===== config.mk =====
export PLATFORM = ihp-sg13g2
export DESIGN_NAME = param_data_memory
export DESIGN_NICKNAME = d
export VERILOG_FILES = /design/src/rtl/param_data_memory.sv
export SDC_FILE = /design/constraint.sdc
export NUM_CORES = 1
export LEC_CHECK = 0
export BUFFER_PORTS_ARGS = -buffer_cell sg13g2_buf_4
export CORE_MARGIN = 20
export CORE_UTILIZATION = 32
export DETAILED_ROUTE_END_ITERATION = 10
export GPL_TIMING_DRIVEN = 0
export PLACE_DENSITY_LB_ADDON = 0.12
export SLEW_MARGIN = 10
export SYNTH_ARGS = -nofsm -noshare
export SYNTH_HDL_FRONTEND = slang
export SYNTH_SLANG_ARGS = --single-unit

===== constraint.sdc =====
create_clock -name clk -period 3.7 [get_ports clk]
set_clock_uncertainty 0.1 [all_clocks]
set_input_delay 0.74 -clock clk [delete_from_list [all_inputs] [get_ports clk]]
set_output_delay 0.74 -clock clk [all_outputs]
set_load 0.02 [all_outputs]

===== src/rtl/param_data_memory.sv =====
// Single-port synchronous data RAM with a post-reset clear sequencer,
// registered write-first read port and zero-returning out-of-range accesses.
module param_data_memory #(
  parameter int              DW        = 4,
  parameter int              AW        = 4,
  parameter int              DEPTH     = 16,
  parameter logic [DW-1:0]   CLEAR_VAL = '0
) (
  input  logic          clk,
  input  logic          rst,
  input  logic          we,
  input  logic [AW-1:0] addr,
  input  logic [DW-1:0] data_in,
  output logic [DW-1:0] data_out,
  output logic          busy
);

  localparam int            IW        = (DEPTH > 1) ? $clog2(DEPTH) : 1;
  localparam logic [IW-1:0] LAST      = IW'(DEPTH - 1);
  localparam logic [AW:0]   DEPTH_EXT = (AW+1)'(DEPTH);

  typedef enum logic {CLEAR = 1'b0, RUN = 1'b1} state_t;

  state_t        state;
  state_t        state_nxt;
  logic [IW-1:0] cnt;
  logic [DW-1:0] mem [DEPTH];

  logic          in_range;
  logic [IW-1:0] idx;
  logic          mem_we;
  logic [IW-1:0] mem_waddr;
  logic [DW-1:0] mem_wdata;

  function automatic logic addr_in_range(input logic [AW-1:0] a);
    return {1'b0, a} < DEPTH_EXT;
  endfunction

  assign in_range = addr_in_range(addr);
  assign idx      = addr[IW-1:0];

  // State register and clear counter
  always_ff @(posedge clk) begin
    if (rst) begin
      state <= CLEAR;
      cnt   <= '0;
    end else begin
      state <= state_nxt;
      if (state == CLEAR) cnt <= (cnt == LAST) ? '0 : cnt + 1'b1;
    end
  end

  always_comb begin
    state_nxt = state;
    if (state == CLEAR && cnt == LAST) state_nxt = RUN;
  end

  // While clearing, the array write port belongs to the sequencer; rst blocks all writes
  always_comb begin
    busy      = (state == CLEAR);
    mem_we    = 1'b0;
    mem_waddr = cnt;
    mem_wdata = CLEAR_VAL;
    if (!rst) begin
      if (state == CLEAR) begin
        mem_we = 1'b1;
      end else if (we && in_range) begin
        mem_we    = 1'b1;
        mem_waddr = idx;
        mem_wdata = data_in;
      end
    end
  end

  always_ff @(posedge clk) begin
    if (mem_we) mem[mem_waddr] <= mem_wdata;
  end

  // Registered read, write-first on a same-address write
  always_ff @(posedge clk) begin
    if (rst || state == CLEAR || !in_range) data_out <= '0;
    else if (we)                            data_out <= data_in;
    else                                    data_out <= mem[idx];
  end

endmodule


===== ihp-sg13g2_excerpts/config.mk =====
# From ihp-sg13g2/config.mk (excerpt)
# The design's config.mk overrides what is set with ?=.
export DONT_USE_CELLS += \
sg13g2_lgcp_1 \
sg13g2_sighold \
sg13g2_slgcp_1 \
sg13g2_dfrbp_2
export IO_PLACER_V ?= Metal2
export IO_PLACER_H ?= Metal3
export CORE_MARGIN ?= 17.5
export PLACE_DENSITY ?= 0.65
export MIN_ROUTING_LAYER    ?= Metal2
export MAX_ROUTING_LAYER    ?= Metal5

===== ihp-sg13g2_excerpts/tech.lef =====
# From ihp-sg13g2/lef/sg13g2_tech.lef (excerpt)
LAYER Metal1
  TYPE ROUTING ;
  DIRECTION HORIZONTAL ;
  PITCH 0.42 ;
  WIDTH 0.16 ;
END Metal1
LAYER Metal2
  TYPE ROUTING ;
  DIRECTION VERTICAL ;
  PITCH 0.48 ;
  WIDTH 0.20 ;
END Metal2
LAYER Metal3
  TYPE ROUTING ;
  DIRECTION HORIZONTAL ;
  PITCH 0.42 ;
  WIDTH 0.20 ;
END Metal3
LAYER Metal4
  TYPE ROUTING ;
  DIRECTION VERTICAL ;
  PITCH 0.48 ;
  WIDTH 0.20 ;
END Metal4
LAYER Metal5
  TYPE ROUTING ;
  DIRECTION HORIZONTAL ;
  PITCH 0.42 ;
  WIDTH 0.20 ;
END Metal5
# From ihp-sg13g2/lef/sg13g2_stdcell.lef (excerpt)
SITE CoreSite
  CLASS CORE ;
  SIZE 0.48 BY 3.78 ;
END CoreSite

===== ihp-sg13g2_excerpts/setRC.tcl =====
# From ihp-sg13g2/setRC.tcl (excerpt)
# Resistance in kohm and capacitance in pF, per um of wire. Final timing uses extracted values instead.
set_layer_rc -layer Metal2 -resistance 2.53519E-03 -capacitance 1.69121E-04
set_layer_rc -layer Metal3 -resistance 1.54329E-03 -capacitance 1.82832E-04
set_layer_rc -layer Metal4 -resistance 6.31424E-04 -capacitance 1.66454E-04
set_layer_rc -layer Metal5 -resistance 6.84051E-04 -capacitance 8.57431E-05
set_wire_rc -signal -resistance 2.07259E-03 -capacitance 1.73072E-04
set_wire_rc -clock -resistance 2.48603E-03 -capacitance 1.44812E-04

===== ihp-sg13g2_excerpts/cells.lib =====
/* An excerpt, not the whole library; the values are those that the flow read. Cells: for some kinds
   of gate, the type with the most instances after synthesis of the first run. It also covers part
   of the worst setup path after synthesis of the first run. Some of that path's arcs have their
   delay table, with only the index points near the path's slews and loads. Where several tables fit
   an arc's edges, the slowest sets its delay; tables that set no delay on this path are left out.
   Everything else is left out. */
/* ihp-sg13g2/lib/sg13g2_stdcell_typ_1p20V_25C.lib */
library (sg13g2_stdcell_typ_1p20V_25C) {
  delay_model : table_lookup;
  capacitive_load_unit (1,pf);
  leakage_power_unit : "1pW";
  time_unit : "1ns";
  voltage_unit : "1V";
  nom_temperature : 25;
  nom_voltage : 1.2;
  operating_conditions (sg13g2_stdcell_typ_1p20V_25C) {
    process : 1;
    temperature : 25;
    voltage : 1.2;
  }
  lu_table_template (TIMING_DELAY_7x7ds1) {
    variable_1 : input_net_transition;
    variable_2 : total_output_net_capacitance;
  }
  cell (sg13g2_buf_4) {
    area : 14.5152;
    pin (X) {
      direction : "output";
      function : "A";
      timing () {
        related_pin : "A";
        timing_sense : positive_unate;
        timing_type : combinational;
        cell_rise (TIMING_DELAY_7x7ds1) {
          index_1 ("0.0186, 0.0966");
          index_2 ("0.001, 0.0936");
          values ( \
            "0.0708627, 0.146472", \
            "0.112562, 0.189354" \
          );
        }
        cell_fall (TIMING_DELAY_7x7ds1) {
          index_1 ("0.0186, 0.0966");
          index_2 ("0.001, 0.0936, 0.156");
          values ( \
            "0.0624446, 0.126646, 0.162059", \
            "0.0998451, 0.165055, 0.200625" \
          );
        }
      }
    }
    pin (A) {
      direction : "input";
      capacitance : 0.00370215;
    }
  }
  cell (sg13g2_buf_8) {
    area : 23.5872;
    pin (X) {
      direction : "output";
      function : "A";
      timing () {
        related_pin : "A";
        timing_sense : positive_unate;
        timing_type : combinational;
        cell_rise (TIMING_DELAY_7x7ds1) {
          index_1 ("0.0186, 0.0966, 0.174");
          index_2 ("0.001, 0.1872");
          values ( \
            "0.0558704, 0.128711", \
            "0.0936785, 0.167695", \
            "0.118276, 0.194256" \
          );
        }
      }
    }
    pin (A) {
      direction : "input";
      capacitance : 0.00856578;
    }
  }
  cell (sg13g2_dfrbpq_1) {
    area : 48.9888;
    cell_leakage_power : 510.516;
    pin (Q) {
      direction : "output";
      function : "IQ";
    }
    pin (CLK) {
      direction : "input";
      capacitance : 0.00276968;
    }
    pin (D) {
      direction : "input";
      capacitance : 0.00141962;
    }
    pin (RESET_B) {
      direction : "input";
      capacitance : 0.00508666;
    }
    ff (IQ,IQN) {
      clear : "RESET_B'";
      clocked_on : "CLK";
      next_state : "D";
    }
  }
  cell (sg13g2_mux2_1) {
    area : 18.144;
    cell_leakage_power : 246.339;
    pin (X) {
      direction : "output";
      function : "(!S*A0)+(S*A1)";
      timing () {
        related_pin : "S";
        timing_sense : negative_unate;
        timing_type : combinational;
        when : "(A0 * !A1)";
        cell_fall (TIMING_DELAY_7x7ds1) {
          index_1 ("0.0186, 0.0966, 0.174, 0.3294, 0.6408");
          index_2 ("0.001, 0.0234");
          values ( \
            "0.138607, 0.204684", \
            "0.171992, 0.237997", \
            "0.193266, 0.259153", \
            "0.223782, 0.289763", \
            "0.268417, 0.334422" \
          );
        }
      }
    }
    pin (A0) {
      direction : "input";
      capacitance : 0.00278055;
    }
    pin (A1) {
      direction : "input";
      capacitance : 0.00288461;
    }
    pin (S) {
      direction : "input";
      capacitance : 0.00505031;
    }
  }
  cell (sg13g2_nand3b_1) {
    area : 12.7008;
    pin (Y) {
      direction : "output";
      function : "!(!A_N*B*C)";
      timing () {
        related_pin : "A_N";
        timing_sense : positive_unate;
        timing_type : combinational;
        cell_rise (TIMING_DELAY_7x7ds1) {
          index_1 ("0.0186, 0.0966");
          index_2 ("0.001, 0.0234, 0.039");
          values ( \
            "0.0549079, 0.1195, 0.162832", \
            "0.088347, 0.153572, 0.19705" \
          );
        }
      }
    }
    pin (A_N) {
      direction : "input";
      capacitance : 0.00222256;
    }
    pin (B) {
      direction : "input";
      capacitance : 0.00297309;
    }
    pin (C) {
      direction : "input";
      capacitance : 0.00298984;
    }
  }
  cell (sg13g2_nand4_1) {
    area : 10.8864;
    cell_leakage_power : 91.5718;
    pin (Y) {
      direction : "output";
      function : "!(A*B*C*D)";
    }
    pin (A) {
      direction : "input";
      capacitance : 0.00287103;
    }
    pin (B) {
      direction : "input";
      capacitance : 0.00301034;
    }
    pin (C) {
      direction : "input";
      capacitance : 0.00302907;
    }
    pin (D) {
      direction : "input";
      capacitance : 0.00299934;
    }
  }
  cell (sg13g2_nor4_2) {
    area : 21.7728;
    pin (Y) {
      direction : "output";
      function : "!(A+B+C+D)";
      timing () {
        related_pin : "A";
        timing_sense : negative_unate;
        timing_type : combinational;
        cell_rise (TIMING_DELAY_7x7ds1) {
          index_1 ("0.0186, 0.0966, 0.174");
          index_2 ("0.001, 0.0468");
          values ( \
            "0.111204, 0.386114", \
            "0.13666, 0.41212", \
            "0.153314, 0.431654" \
          );
        }
      }
    }
    pin (A) {
      direction : "input";
      capacitance : 0.00575888;
    }
    pin (B) {
      direction : "input";
      capacitance : 0.00571716;
    }
    pin (C) {
      direction : "input";
      capacitance : 0.00567206;
    }
    pin (D) {
      direction : "input";
      capacitance : 0.00553397;
    }
  }
}

== Cells and area after synthesis of the first run, for the excerpt's cell types ==
{| class="wikitable"
|+ Instances and area
! cell type !! number !! total area (µm²)
|-
| mux2_1 || 79 || 1433.4
|-
| dfrbpq_1 || 73 || 3576.2
|-
| nand4_1 || 13 || 141.5
|-
| nor4_2 || 4 || 87.1
|-
| buf_8 || 3 || 70.8
|-
| buf_4 || 2 || 29.0
|-
| nand3b_1 || 2 || 25.4
|-
| types not in the excerpt (20) || 78 || 1117.5
|-
| all cells || 254 || 6480.8
|}

== Slew, load and delay along the worst setup path after synthesis of the first run ==
No wires, ideal clock.

* Kind: input -> register
* Arrival at the input port: 0.7400 ns

{| class="wikitable"
|+ Arcs
! cell type !! timing arc !! transitions !! slew at the input (ns) !! load (pF) !! arc delay (ns) !! output arrival (ns)
|-
| buf_8 || A to X || rise to rise || 0.0000 || 0.0309 || 0.0585 || 0.7985
|-
| nand3b_1 || A_N to Y || rise to rise || 0.0280 || 0.0039 || 0.0672 || 0.8657
|-
| buf_4 || A to X || rise to rise || 0.0474 || 0.0336 || 0.1130 || 0.9787
|-
| mux2_1 || S to X || rise to fall || 0.0510 || 0.0036 || 0.1600 || 1.1387
|-
| buf_4 || A to X || fall to fall || 0.0378 || 0.0374 || 0.0970 || 1.2356
|-
| nor4_2 || A to Y || fall to rise || 0.0433 || 0.0204 || 0.2357 || 1.4713
|-
| mux2_1 || S to X || rise to fall || 0.2325 || 0.0014 || 0.2060 || 1.6773
|}

* Data arrival time: 1.6773 ns
* Data required time: 3.4778 ns
* Slack: 1.8004 ns

==> results.py, run 1 <==
metrics = {
    "run_status": {
        "status": "complete, but fails checks",
        "failed_checks": "fanout limit",
    },
    "floorplanning": {
        "io-pin-count": 16,
        "nWellTaps": 0,
        "fp.dieW_um": 182.3,
        "die_y_um": 182.3,
        "dieArea_um2": 33240,
        "row_count": 36,
        "initial_utilization": 0.3352,
        "core_um2": 19330,
    },
    "timing": {
        "finalSetupViolations": 0,
        "fin_crit_sh": 0.6197,
        "hold-worst-slack_ns": 0.2149,
        "drv_fanout": 1,
        "fmax_mhz": 436.1,
        "rsz0062_at_grt": "no",
        "fin_ws_ns": 1.407,
        "slew_headroom": 0.7749,
        "period_needed_ns": 2.293,
        "maxSlewViolCount": 0,
        "finalSetupTns_ns": 0,
        "finalHoldViolCount": 0,
        "worst-slew-pin-transition_ns": 0.5644,
    },
    "logic_synthesis": {
        "yosys_warnings": 1,
        "syn_area_per_cell_um2": 25.52,
        "synth-seq-cells": 73,
        "synth_cell_types": 27,
        "ys_seq_area_frac": 0.5518,
        "synth_area_um2": 6481,
        "syn_inst": 254,
    },
    "grt": {
        "grt.overflow.total": 0,
        "grt_pass1_vias": 2414,
        "antenna_found_initial": 0,
        "grtUsageTotal": 0.05082,
        "grt_pass1_wl_um": 17910,
        "grt_max_degree": 17,
    },
    "critical_path": {
        "r2r_setup_slack_ns": 1.81,
        "crit_chain": "buf_8 -> buf_1 -> nand3b_1 -> buf_4 -> mux2_1 -> buf_4 -> buf_1 -> nand4_1 -> mux2_1",
        "r2r-start": "state$_SDFFE_PP0P_",
        "required_ns": 3.77,
        "path_max_fanout": 8,
        "slowest_delay_ns": 0.51,
        "cp_slowest_cell": "nand4_1",
        "critical_path_class": "in2reg",
        "endpoint": "mem[6][0]$_DFFE_PP_",
        "critPathArrivalTime_ns": 2.36,
        "crit_start": "rst",
        "reg2reg_to": "mem[6][0]$_DFFE_PP_",
        "crit_family": "simple AND/OR/NAND/NOR gates",
        "cp.depth": 9,
        "reg2reg_depth": 7,
        "cp-start-kind": "primary input",
        "critPathBufInv": 5,
        "cp-end-kind": "flip-flop",
    },
    "clock_network": {
        "cts_tree": "built",
        "post_cts_resized": 0,
        "clkTransAtPathRegs_ns": 0.03,
        "postCtsSetupRepairBufs": 0,
        "cts_sinks": 73,
        "clockRootBuffer": "buf_8",
        "clk_path_buf_depth": 2,
        "numCtsBuffers": 17,
        "clock_latency_ns": 0.29,
        "hold_buffers": 0,
        "cts-htree-levels": 4,
    },
    "flow_run": {
        "max-cap-violations": 0,
    },
    "place": {
        "pre_cts_ws_ns": 1.150,
        "dp_hpwl_um": 8913,
        "io_buffers": 11,
        "gp_congestion": 0.4678,
    },
    "finish": {
        "antenna_cells": 0,
        "layout_common_cells": "79 x mux2_1, 73 x dfrbpq_1, 73 x tiehi",
        "final_nets": 379,
        "synthToLayoutAreaGrowth_pct": 24.02,
        "num-fill-cells": 1148,
        "layout-drive-gt1-share": 0.1180,
        "post-route-util": 0.4157,
        "final_common_cell": "mux2_1",
    },
    "detailed_routing": {
        "vias": 2234,
        "wire_per_inst_um": 31.94,
        "vias_per_cell": 5.989,
        "drc": 0,
        "wl_um": 11910,
        "drtIter0Drc": 101,
        "ant_nets": 0,
        "dr.pass1.iters": 4,
    },
    "pwr": {
        "p_sw_w": 0.0003176,
        "clkPwrFrac": 0.446,
        "pwr-share-seq": 0.517,
        "ir_drop_v": 0.009219,
        "swShare": 0.1525,
        "combinationalPowerShare": 0.037,
        "power_density_nw_per_um2": 259.2,
        "p_leak_nw": 757.5,
        "power.internal_w": 0.001765,
        "p_total_w": 0.002083,
    },
    "hold_path": {
        "holdCritPathClass": "reg2reg",
    },
}
[through the flow]
| stage | instance area, um2 | cells |
|---|---|---|
| detailed placement | 7250 | 349 |
| floorplan | 7004 | 326 |
| CTS | 8038 | 373 |
| global route | 8038 | 373 |
| global placement | 7163 | 337 |
| finish | 8038 | 373 |
[power groups by stage]
| stage | registers [W] | clock network [W] | logic (W) |
|---|---|---|---|
| after global routing | 0.00108 | 0.000973 | 0.0000827 |
| after CTS | 0.00108 | 0.000943 | 0.0000764 |
| after floorplan | 0.00109 | 0 | 0.0000586 |
| after global placement | 0.00109 | 0 | 0.0000734 |
| final | 0.00108 | 0.000929 | 0.0000769 |
| after detailed placement | 0.00109 | 0 | 0.0000762 |
[per-layer routing]
layer | up-vias | track usage | routed length, um
Metal1 | 1182 | - | -
Metal2 | 1026 | 0.1210 | 6120
Metal3 | 26 | 0.08605 | 5691
Metal4 | 0 | 0 | 100
Metal5 | - | 0 | 0
[kinds of logic (layout without fill, tap and decap cells)]
group,Yosys count,count (layout),share of synthesized area
simple gates,44,44,0.07251
xor+xnor,3,3,0.006719
flops,73,73,0.5518
other cells,1,73,0.001120
mux,94,94,0.3094
buf+inv,29,76,0.04087
compound gates,10,10,0.01761
[Yosys cell counts]
library cell   n  area share
tiehi          1      0.0011
a22oi_1        5      0.0084
a21oi_1        2      0.0028
buf_4          2      0.0045
a21oi_2        1      0.0022
mux4_1        15       0.088
and2_1         3      0.0042
nand2_1        4      0.0045
buf_8          3       0.011
xnor2_1        3      0.0067
nand4_1       13       0.022
nor4_1         2      0.0034
inv_1         11      0.0092
a21o_1         1      0.0020
or2_1          1      0.0014
nor2_1         7      0.0078
nand2b_1       2      0.0028
buf_2          6      0.0084
nand3_1        2      0.0028
a221oi_1       1      0.0022
mux2_1        79        0.22
nor3_1         3      0.0042
nand3b_1       2      0.0039
nor4_2         4       0.013
dfrbpq_1      73        0.55
and4_1         1      0.0022
buf_1          7      0.0078
[worst reg2reg max path: stages (launching register included)]
cell      delay (ns)
dfrbpq_1        0.26
nand3b_1        0.12
buf_4           0.12
mux2_1          0.14
buf_4           0.09
buf_1           0.17
nand4_1         0.51
mux2_1          0.25
[layout make-up]
| cell class | instances | area (um2) | share of cell area |
|---|---|---|---|
| tie | 73 | 529.8 | 0.06591 |
| clock buffer | 17 | 749.3 | 0.09323 |
| multi-input combinational | 151 | 2633 | 0.3275 |
| clock inverter | 7 | 38.10 | 0.004740 |
| timing repair buffer | 23 | 246.8 | 0.03070 |
| sequential | 73 | 3576 | 0.4449 |
| buffer | 18 | 205.0 | 0.02551 |
| inverter | 11 | 59.88 | 0.007449 |
[registers in the layout (all words and copies together), names as in the netlist]
register and flops:
state 1, cnt 4, mem 64, data_out 4
[how the worst min path moves through the flow]
stage	start	end	slack [ns]	depth (start not counted)
detailed placement	mem[9][1]$_DFFE_PP_	mem[9][1]$_DFFE_PP_	0.21	1
finish	mem[1][0]$_DFFE_PP_	mem[1][0]$_DFFE_PP_	0.21	1
floorplan	cnt[3]$_SDFFE_PP0N_	state$_SDFFE_PP0P_	0.19	2
global route	mem[1][2]$_DFFE_PP_	mem[1][2]$_DFFE_PP_	0.23	1
global placement	mem[1][1]$_DFFE_PP_	mem[1][1]$_DFFE_PP_	0.21	1
CTS	mem[10][3]$_DFFE_PP_	mem[10][3]$_DFFE_PP_	0.22	1
No activity file was read; power rests on OpenSTA's default activity.
==> run 2, diff against run 1 <==
==> constraint.sdc (replaced) <==
create_clock -name clk -period 2 [get_ports clk]
set_clock_uncertainty 0.1 [all_clocks]
set_input_delay 0.4 -clock clk [delete_from_list [all_inputs] [get_ports clk]]
set_output_delay 0.4 -clock clk [all_outputs]
set_load 0.02 [all_outputs]
==> results.py, run 2 (same netlist as run 1, synthesis figures left out) <==
metrics = {
    "pwr": {
        "power_density_nw_per_um2": 478.7,
        "p_leak_nw": 756.6,
        "p_total_w": 0.003855,
        "ir_drop_v": 0.01709,
    },
    "detailed_routing": {
        "ant_nets": 0,
        "vias": 2223,
        "wl_um": 11910,
        "drtIter0Drc": 101,
        "vias_per_cell": 5.944,
        "dr.pass1.iters": 3,
        "drc": 0,
        "wire_per_inst_um": 31.84,
    },
    "grt": {
        "grtUsageTotal": 0.05082,
        "grt_pass1_wl_um": 17910,
        "grt_max_degree": 17,
        "antenna_found_initial": 0,
        "grt.overflow.total": 0,
        "grt_pass1_vias": 2414,
    },
    "critical_path": {
        "required_ns": 2.07,
        "slowest_delay_ns": 0.45,
        "critPathArrivalTime_ns": 1.95,
        "path_max_fanout": 8,
        "critPathBufInv": 5,
        "crit_chain": "buf_8 -> buf_1 -> nand3b_1 -> buf_4 -> mux2_1 -> buf_4 -> buf_1 -> nand4_1 -> mux2_1",
        "reg2reg_depth": 7,
        "reg2reg_to": "mem[12][0]$_DFFE_PP_",
        "critical_path_class": "in2reg",
        "r2r_setup_slack_ns": 0.18,
        "cp-end-kind": "flip-flop",
        "crit_family": "buffers and inverters",
        "cp_slowest_cell": "nand4_1",
        "r2r-start": "state$_SDFFE_PP0P_",
        "cp-start-kind": "primary input",
    },
    "floorplanning": {
        "io-pin-count": 16,
        "initial_utilization": 0.3352,
        "nWellTaps": 0,
        "dieArea_um2": 33240,
        "row_count": 36,
        "fp.dieW_um": 182.3,
        "core_um2": 19330,
        "die_y_um": 182.3,
    },
    "hold_path": {
        "holdPathStages": 1,
        "hp-start": "mem[1][0]$_DFFE_PP_",
        "min_to": "mem[1][0]$_DFFE_PP_",
        "holdCritPathClass": "reg2reg",
    },
    "clock_network": {
        "hold_buffers": 0,
        "cts_sinks": 73,
        "clkTransAtPathRegs_ns": 0.03,
        "cts_tree": "built",
        "clock_latency_ns": 0.29,
        "clockRootBuffer": "buf_8",
        "clk_path_buf_depth": 2,
        "post_cts_resized": 0,
        "numCtsBuffers": 17,
        "cts-htree-levels": 4,
    },
    "flow_run": {
        "max-cap-violations": 0,
    },
    "run_status": {
        "status": "complete, but fails checks",
        "failed_checks": "fanout limit",
    },
    "finish": {
        "largest_register_ffs": 64,
        "final_nets": 380,
        "layout-drive-gt1-share": 0.1203,
        "post-route-util": 0.4165,
        "num-fill-cells": 1148,
        "final_common_cell": "mux2_1",
        "top_register": "mem",
        "final_cell_area_um2": 8052,
        "ff_latch_area_um2": 3576,
        "reg_top3": "mem (64), cnt (4), data_out (4)",
        "antenna_cells": 0,
        "synthToLayoutAreaGrowth_pct": 24.24,
        "multiInputGateArea_um2": 2633,
        "layout_common_cells": "79 x mux2_1, 73 x dfrbpq_1, 73 x tiehi",
    },
    "timing": {
        "worst-slew-pin-transition_ns": 0.4708,
        "fmax_mhz": 532.1,
        "rsz0062_at_grt": "no",
        "finalHoldViolCount": 0,
        "finalSetupTns_ns": 0,
        "maxSlewViolCount": 0,
        "fin_crit_sh": 0.9397,
        "finalSetupViolations": 0,
        "drv_fanout": 1,
        "hold-worst-slack_ns": 0.2149,
        "slew_headroom": 0.8122,
        "period_needed_ns": 1.879,
    },
    "place": {
        "dp_hpwl_um": 8913,
        "io_buffers": 11,
        "gp_congestion": 0.4678,
        "place_area_um2": 7250,
    },
}
run 2: cell types whose count changed in the layout (fill, tap and decap cells not counted), sizes merged:
cell and delta:
buf +1
run 2: stage by stage:
stage                     std cells  worst slack [ns]
after floorplan                 326            0.4404
after global placement          337            0.1021
after detailed placement        349           -0.2101
after CTS                       373           0.07657
after global routing            374           0.02858
final                           374            0.1205
run 2: layout make-up:
class	count	share of cell area
timing repair buffer	24	0.03245
tie	73	0.06580
clock buffer	17	0.09306
sequential	73	0.4441
clock inverter	7	0.004732
multi-input combinational	151	0.3269
buffer	18	0.02546
inverter	11	0.007436
run 2: power by group:
| group | total [W] | internal [W] | switching [W] |
|---|---|---|---|
| Sequential | 0.00199 | 0.00199 | 0.00000593 |
| Combinational | 0.000143 | 0.0000731 | 0.0000694 |
| Clock | 0.00172 | 0.00121 | 0.000513 |
run 2: worst reg2reg max path, stage delays in order, from the launching register on:
cell,delay [ns]
dfrbpq_1,0.26
nand3b_1,0.12
buf_4,0.12
mux2_1,0.14
buf_4,0.09
buf_1,0.18
nand4_1,0.45
mux2_1,0.23
run 2: worst max path at each step:
stage	startpoint	to	slack (ns)	cells after the start
2_1_floorplan	rst	mem[1][2]$_DFFE_PP_	0.44	7
3_3_place_gp	rst	mem[6][1]$_DFFE_PP_	0.10	7
3_5_place_dp	rst	mem[6][1]$_DFFE_PP_	-0.21	9
4_1_cts	rst	mem[6][0]$_DFFE_PP_	0.08	9
5_1_grt	rst	mem[0][3]$_DFFE_PP_	0.03	9
6_report	rst	mem[12][0]$_DFFE_PP_	0.12	9
run 2: what timing repair did:
item | CTS | global route
setup buffers | 0 | 1
endpoints found under the setup margin | 0 | 4
endpoints found under the hold margin | 0 | 0
run 2: metal layers:
| layer | routed length, um | track usage |
|---|---|---|
| Metal5 | 0 | 0 |
| Metal4 | 94 | 0 |
| Metal3 | 5684 | 0.08605 |
| Metal2 | 6129 | 0.1210 |
==> run 3, diff against run 2 <==
--- a/config.mk
+++ b/config.mk
@@ -8,6 +8,7 @@
 export BUFFER_PORTS_ARGS = -buffer_cell sg13g2_buf_4
 export CORE_MARGIN = 20
 export CORE_UTILIZATION = 32
+export CTS_BUF_LIST = sg13g2_buf_16
 export DETAILED_ROUTE_END_ITERATION = 10
 export GPL_TIMING_DRIVEN = 0
 export PLACE_DENSITY_LB_ADDON = 0.12
==> results.py, run 3 (same netlist as run 1, synthesis figures left out) <==
metrics = {
    "timing": {
        "rsz0062_at_grt": "no",
        "finalHoldViolCount": 0,
        "maxSlewViolCount": 0,
        "period_needed_ns": 1.900,
        "drv_fanout": 1,
        "finalSetupViolations": 0,
        "fmax_mhz": 526.2,
        "fin_crit_sh": 0.9502,
        "slew_headroom": 0.8234,
        "worst-slew-pin-transition_ns": 0.4428,
    },
    "floorplanning": {
        "core_um2": 19330,
        "row_count": 36,
        "fp.dieW_um": 182.3,
        "io-pin-count": 16,
        "dieArea_um2": 33240,
        "die_y_um": 182.3,
        "initial_utilization": 0.3352,
        "nWellTaps": 0,
    },
    "finish": {
        "antenna_cells": 0,
        "synthToLayoutAreaGrowth_pct": 26.09,
        "layout-drive-gt1-share": 0.1414,
        "final_cell_area_um2": 8172,
        "reg_top3": "mem (64), cnt (4), data_out (4)",
        "final_nets": 388,
        "layout_common_cells": "79 x mux2_1, 73 x dfrbpq_1, 73 x tiehi",
        "post-route-util": 0.4227,
        "largest_register_ffs": 64,
        "top_register": "mem",
        "final_common_cell": "mux2_1",
    },
    "grt": {
        "antenna_found_initial": 0,
        "grt_pass1_wl_um": 17920,
        "grt.overflow.total": 0,
        "grt_max_degree": 17,
        "grtUsageTotal": 0.05093,
        "grt_pass1_vias": 2411,
    },
    "critical_path": {
        "critical_path_class": "in2reg",
        "critPathArrivalTime_ns": 1.89,
        "required_ns": 1.99,
        "cp_slowest_cell": "nand4_1",
        "path_max_fanout": 8,
        "slowest_delay_ns": 0.40,
        "cp-start-kind": "primary input",
        "cp-end-kind": "flip-flop",
        "crit_chain": "buf_8 -> buf_1 -> nand3b_1 -> buf_4 -> mux2_1 -> buf_4 -> buf_1 -> nand4_1 -> mux2_1",
    },
    "place": {
        "place_area_um2": 7250,
        "gp_congestion": 0.4678,
        "dp_hpwl_um": 8913,
        "io_buffers": 11,
    },
    "detailed_routing": {
        "vias": 2228,
        "wire_per_inst_um": 31.55,
        "dr.pass1.iters": 4,
        "drc": 0,
        "vias_per_cell": 5.832,
        "ant_nets": 0,
        "drtIter0Drc": 95,
        "wl_um": 12050,
    },
    "clock_network": {
        "clkTransAtPathRegs_ns": 0.02,
        "hold_buffers": 0,
        "cts-htree-levels": 4,
        "clockRootBuffer": "buf_16",
        "cts_tree": "built",
        "clock_latency_ns": 0.21,
        "cts_sinks": 73,
        "clk_path_buf_depth": 2,
        "numCtsBuffers": 17,
    },
    "flow_run": {
        "max-cap-violations": 0,
    },
    "pwr": {
        "combinationalPowerShare": 0.037,
        "power.internal_w": 0.003297,
        "p_leak_nw": 751.7,
        "pwr-share-seq": 0.514,
        "ir_drop_v": 0.008797,
        "p_sw_w": 0.0005856,
        "swShare": 0.1508,
        "clkPwrFrac": 0.449,
        "power_density_nw_per_um2": 475.3,
    },
    "run_status": {
        "failed_checks": "fanout limit",
        "status": "complete, but fails checks",
    },
    "hold_path": {
        "holdCritPathClass": "reg2reg",
    },
}
run 3: worst paths after layout:
path	from	end	slack [ns]	cells after the start
max reg2reg	state$_SDFFE_PP0P_	mem[5][2]$_DFFE_PP_	0.24	7
max	rst	mem[5][2]$_DFFE_PP_	0.1	9
min reg2reg	mem[1][0]$_DFFE_PP_	mem[1][0]$_DFFE_PP_	0.21	1
min	mem[1][0]$_DFFE_PP_	mem[1][0]$_DFFE_PP_	0.21	1
run 3: area by class of cell:
class                      instances  area (um2)
sequential                        73        3576
multi-input combinational        151        2636
buffer                            18       205.0
timing repair buffer              32       355.6
inverter                          11       59.88
clock buffer                      17       771.1
clock inverter                     7       38.10
tie                               73       529.8
fill                            1138       11160
run 3: critical path, delay by kind of cell:
family / cells / cell delay [ns]
buf+inv: 5 / 0.59
simple gates: 2 / 0.54
mux: 2 / 0.36
run 3: timing repair:
item | CTS | global route
setup buffers | 2 | 7
endpoints found under the setup margin | 2 | 29
pin swaps | 1 | 5
gates cloned | 0 | 0
resized for setup | 0 | 1
run 3: routing by layer:
layer / routed length, um / global-route usage
Metal4: 170 / 0
Metal3: 5595 / 0.08584
Metal5: 0 / 0
Metal2: 6285 / 0.1218
run 3: power by group through the flow:
stage | Sequential [W] | Combinational (W) | Clock, W
after floorplan | 0.00201 | 0.000108 | 0
final | 0.00199 | 0.000144 | 0.00174
after global placement | 0.00201 | 0.000136 | 0
after detailed placement | 0.00201 | 0.000141 | 0
after global routing | 0.00199 | 0.000155 | 0.00183
after CTS | 0.00199 | 0.000141 | 0.00177
run 3: stage by stage:
step                setup TNS [ns]  cells  hold WS, ns  setup slack (ns)  power [W]
detailed placement          -6.600    349       0.2097           -0.2101   0.002151
floorplan                        0    326       0.1900            0.4404   0.002116
finish                           0    382       0.2138           0.09963   0.003884
CTS                              0    375       0.2172           0.05388   0.003906
global route                     0    382       0.2263         0.0005982   0.003975
global placement                 0    337       0.2089            0.1021   0.002146
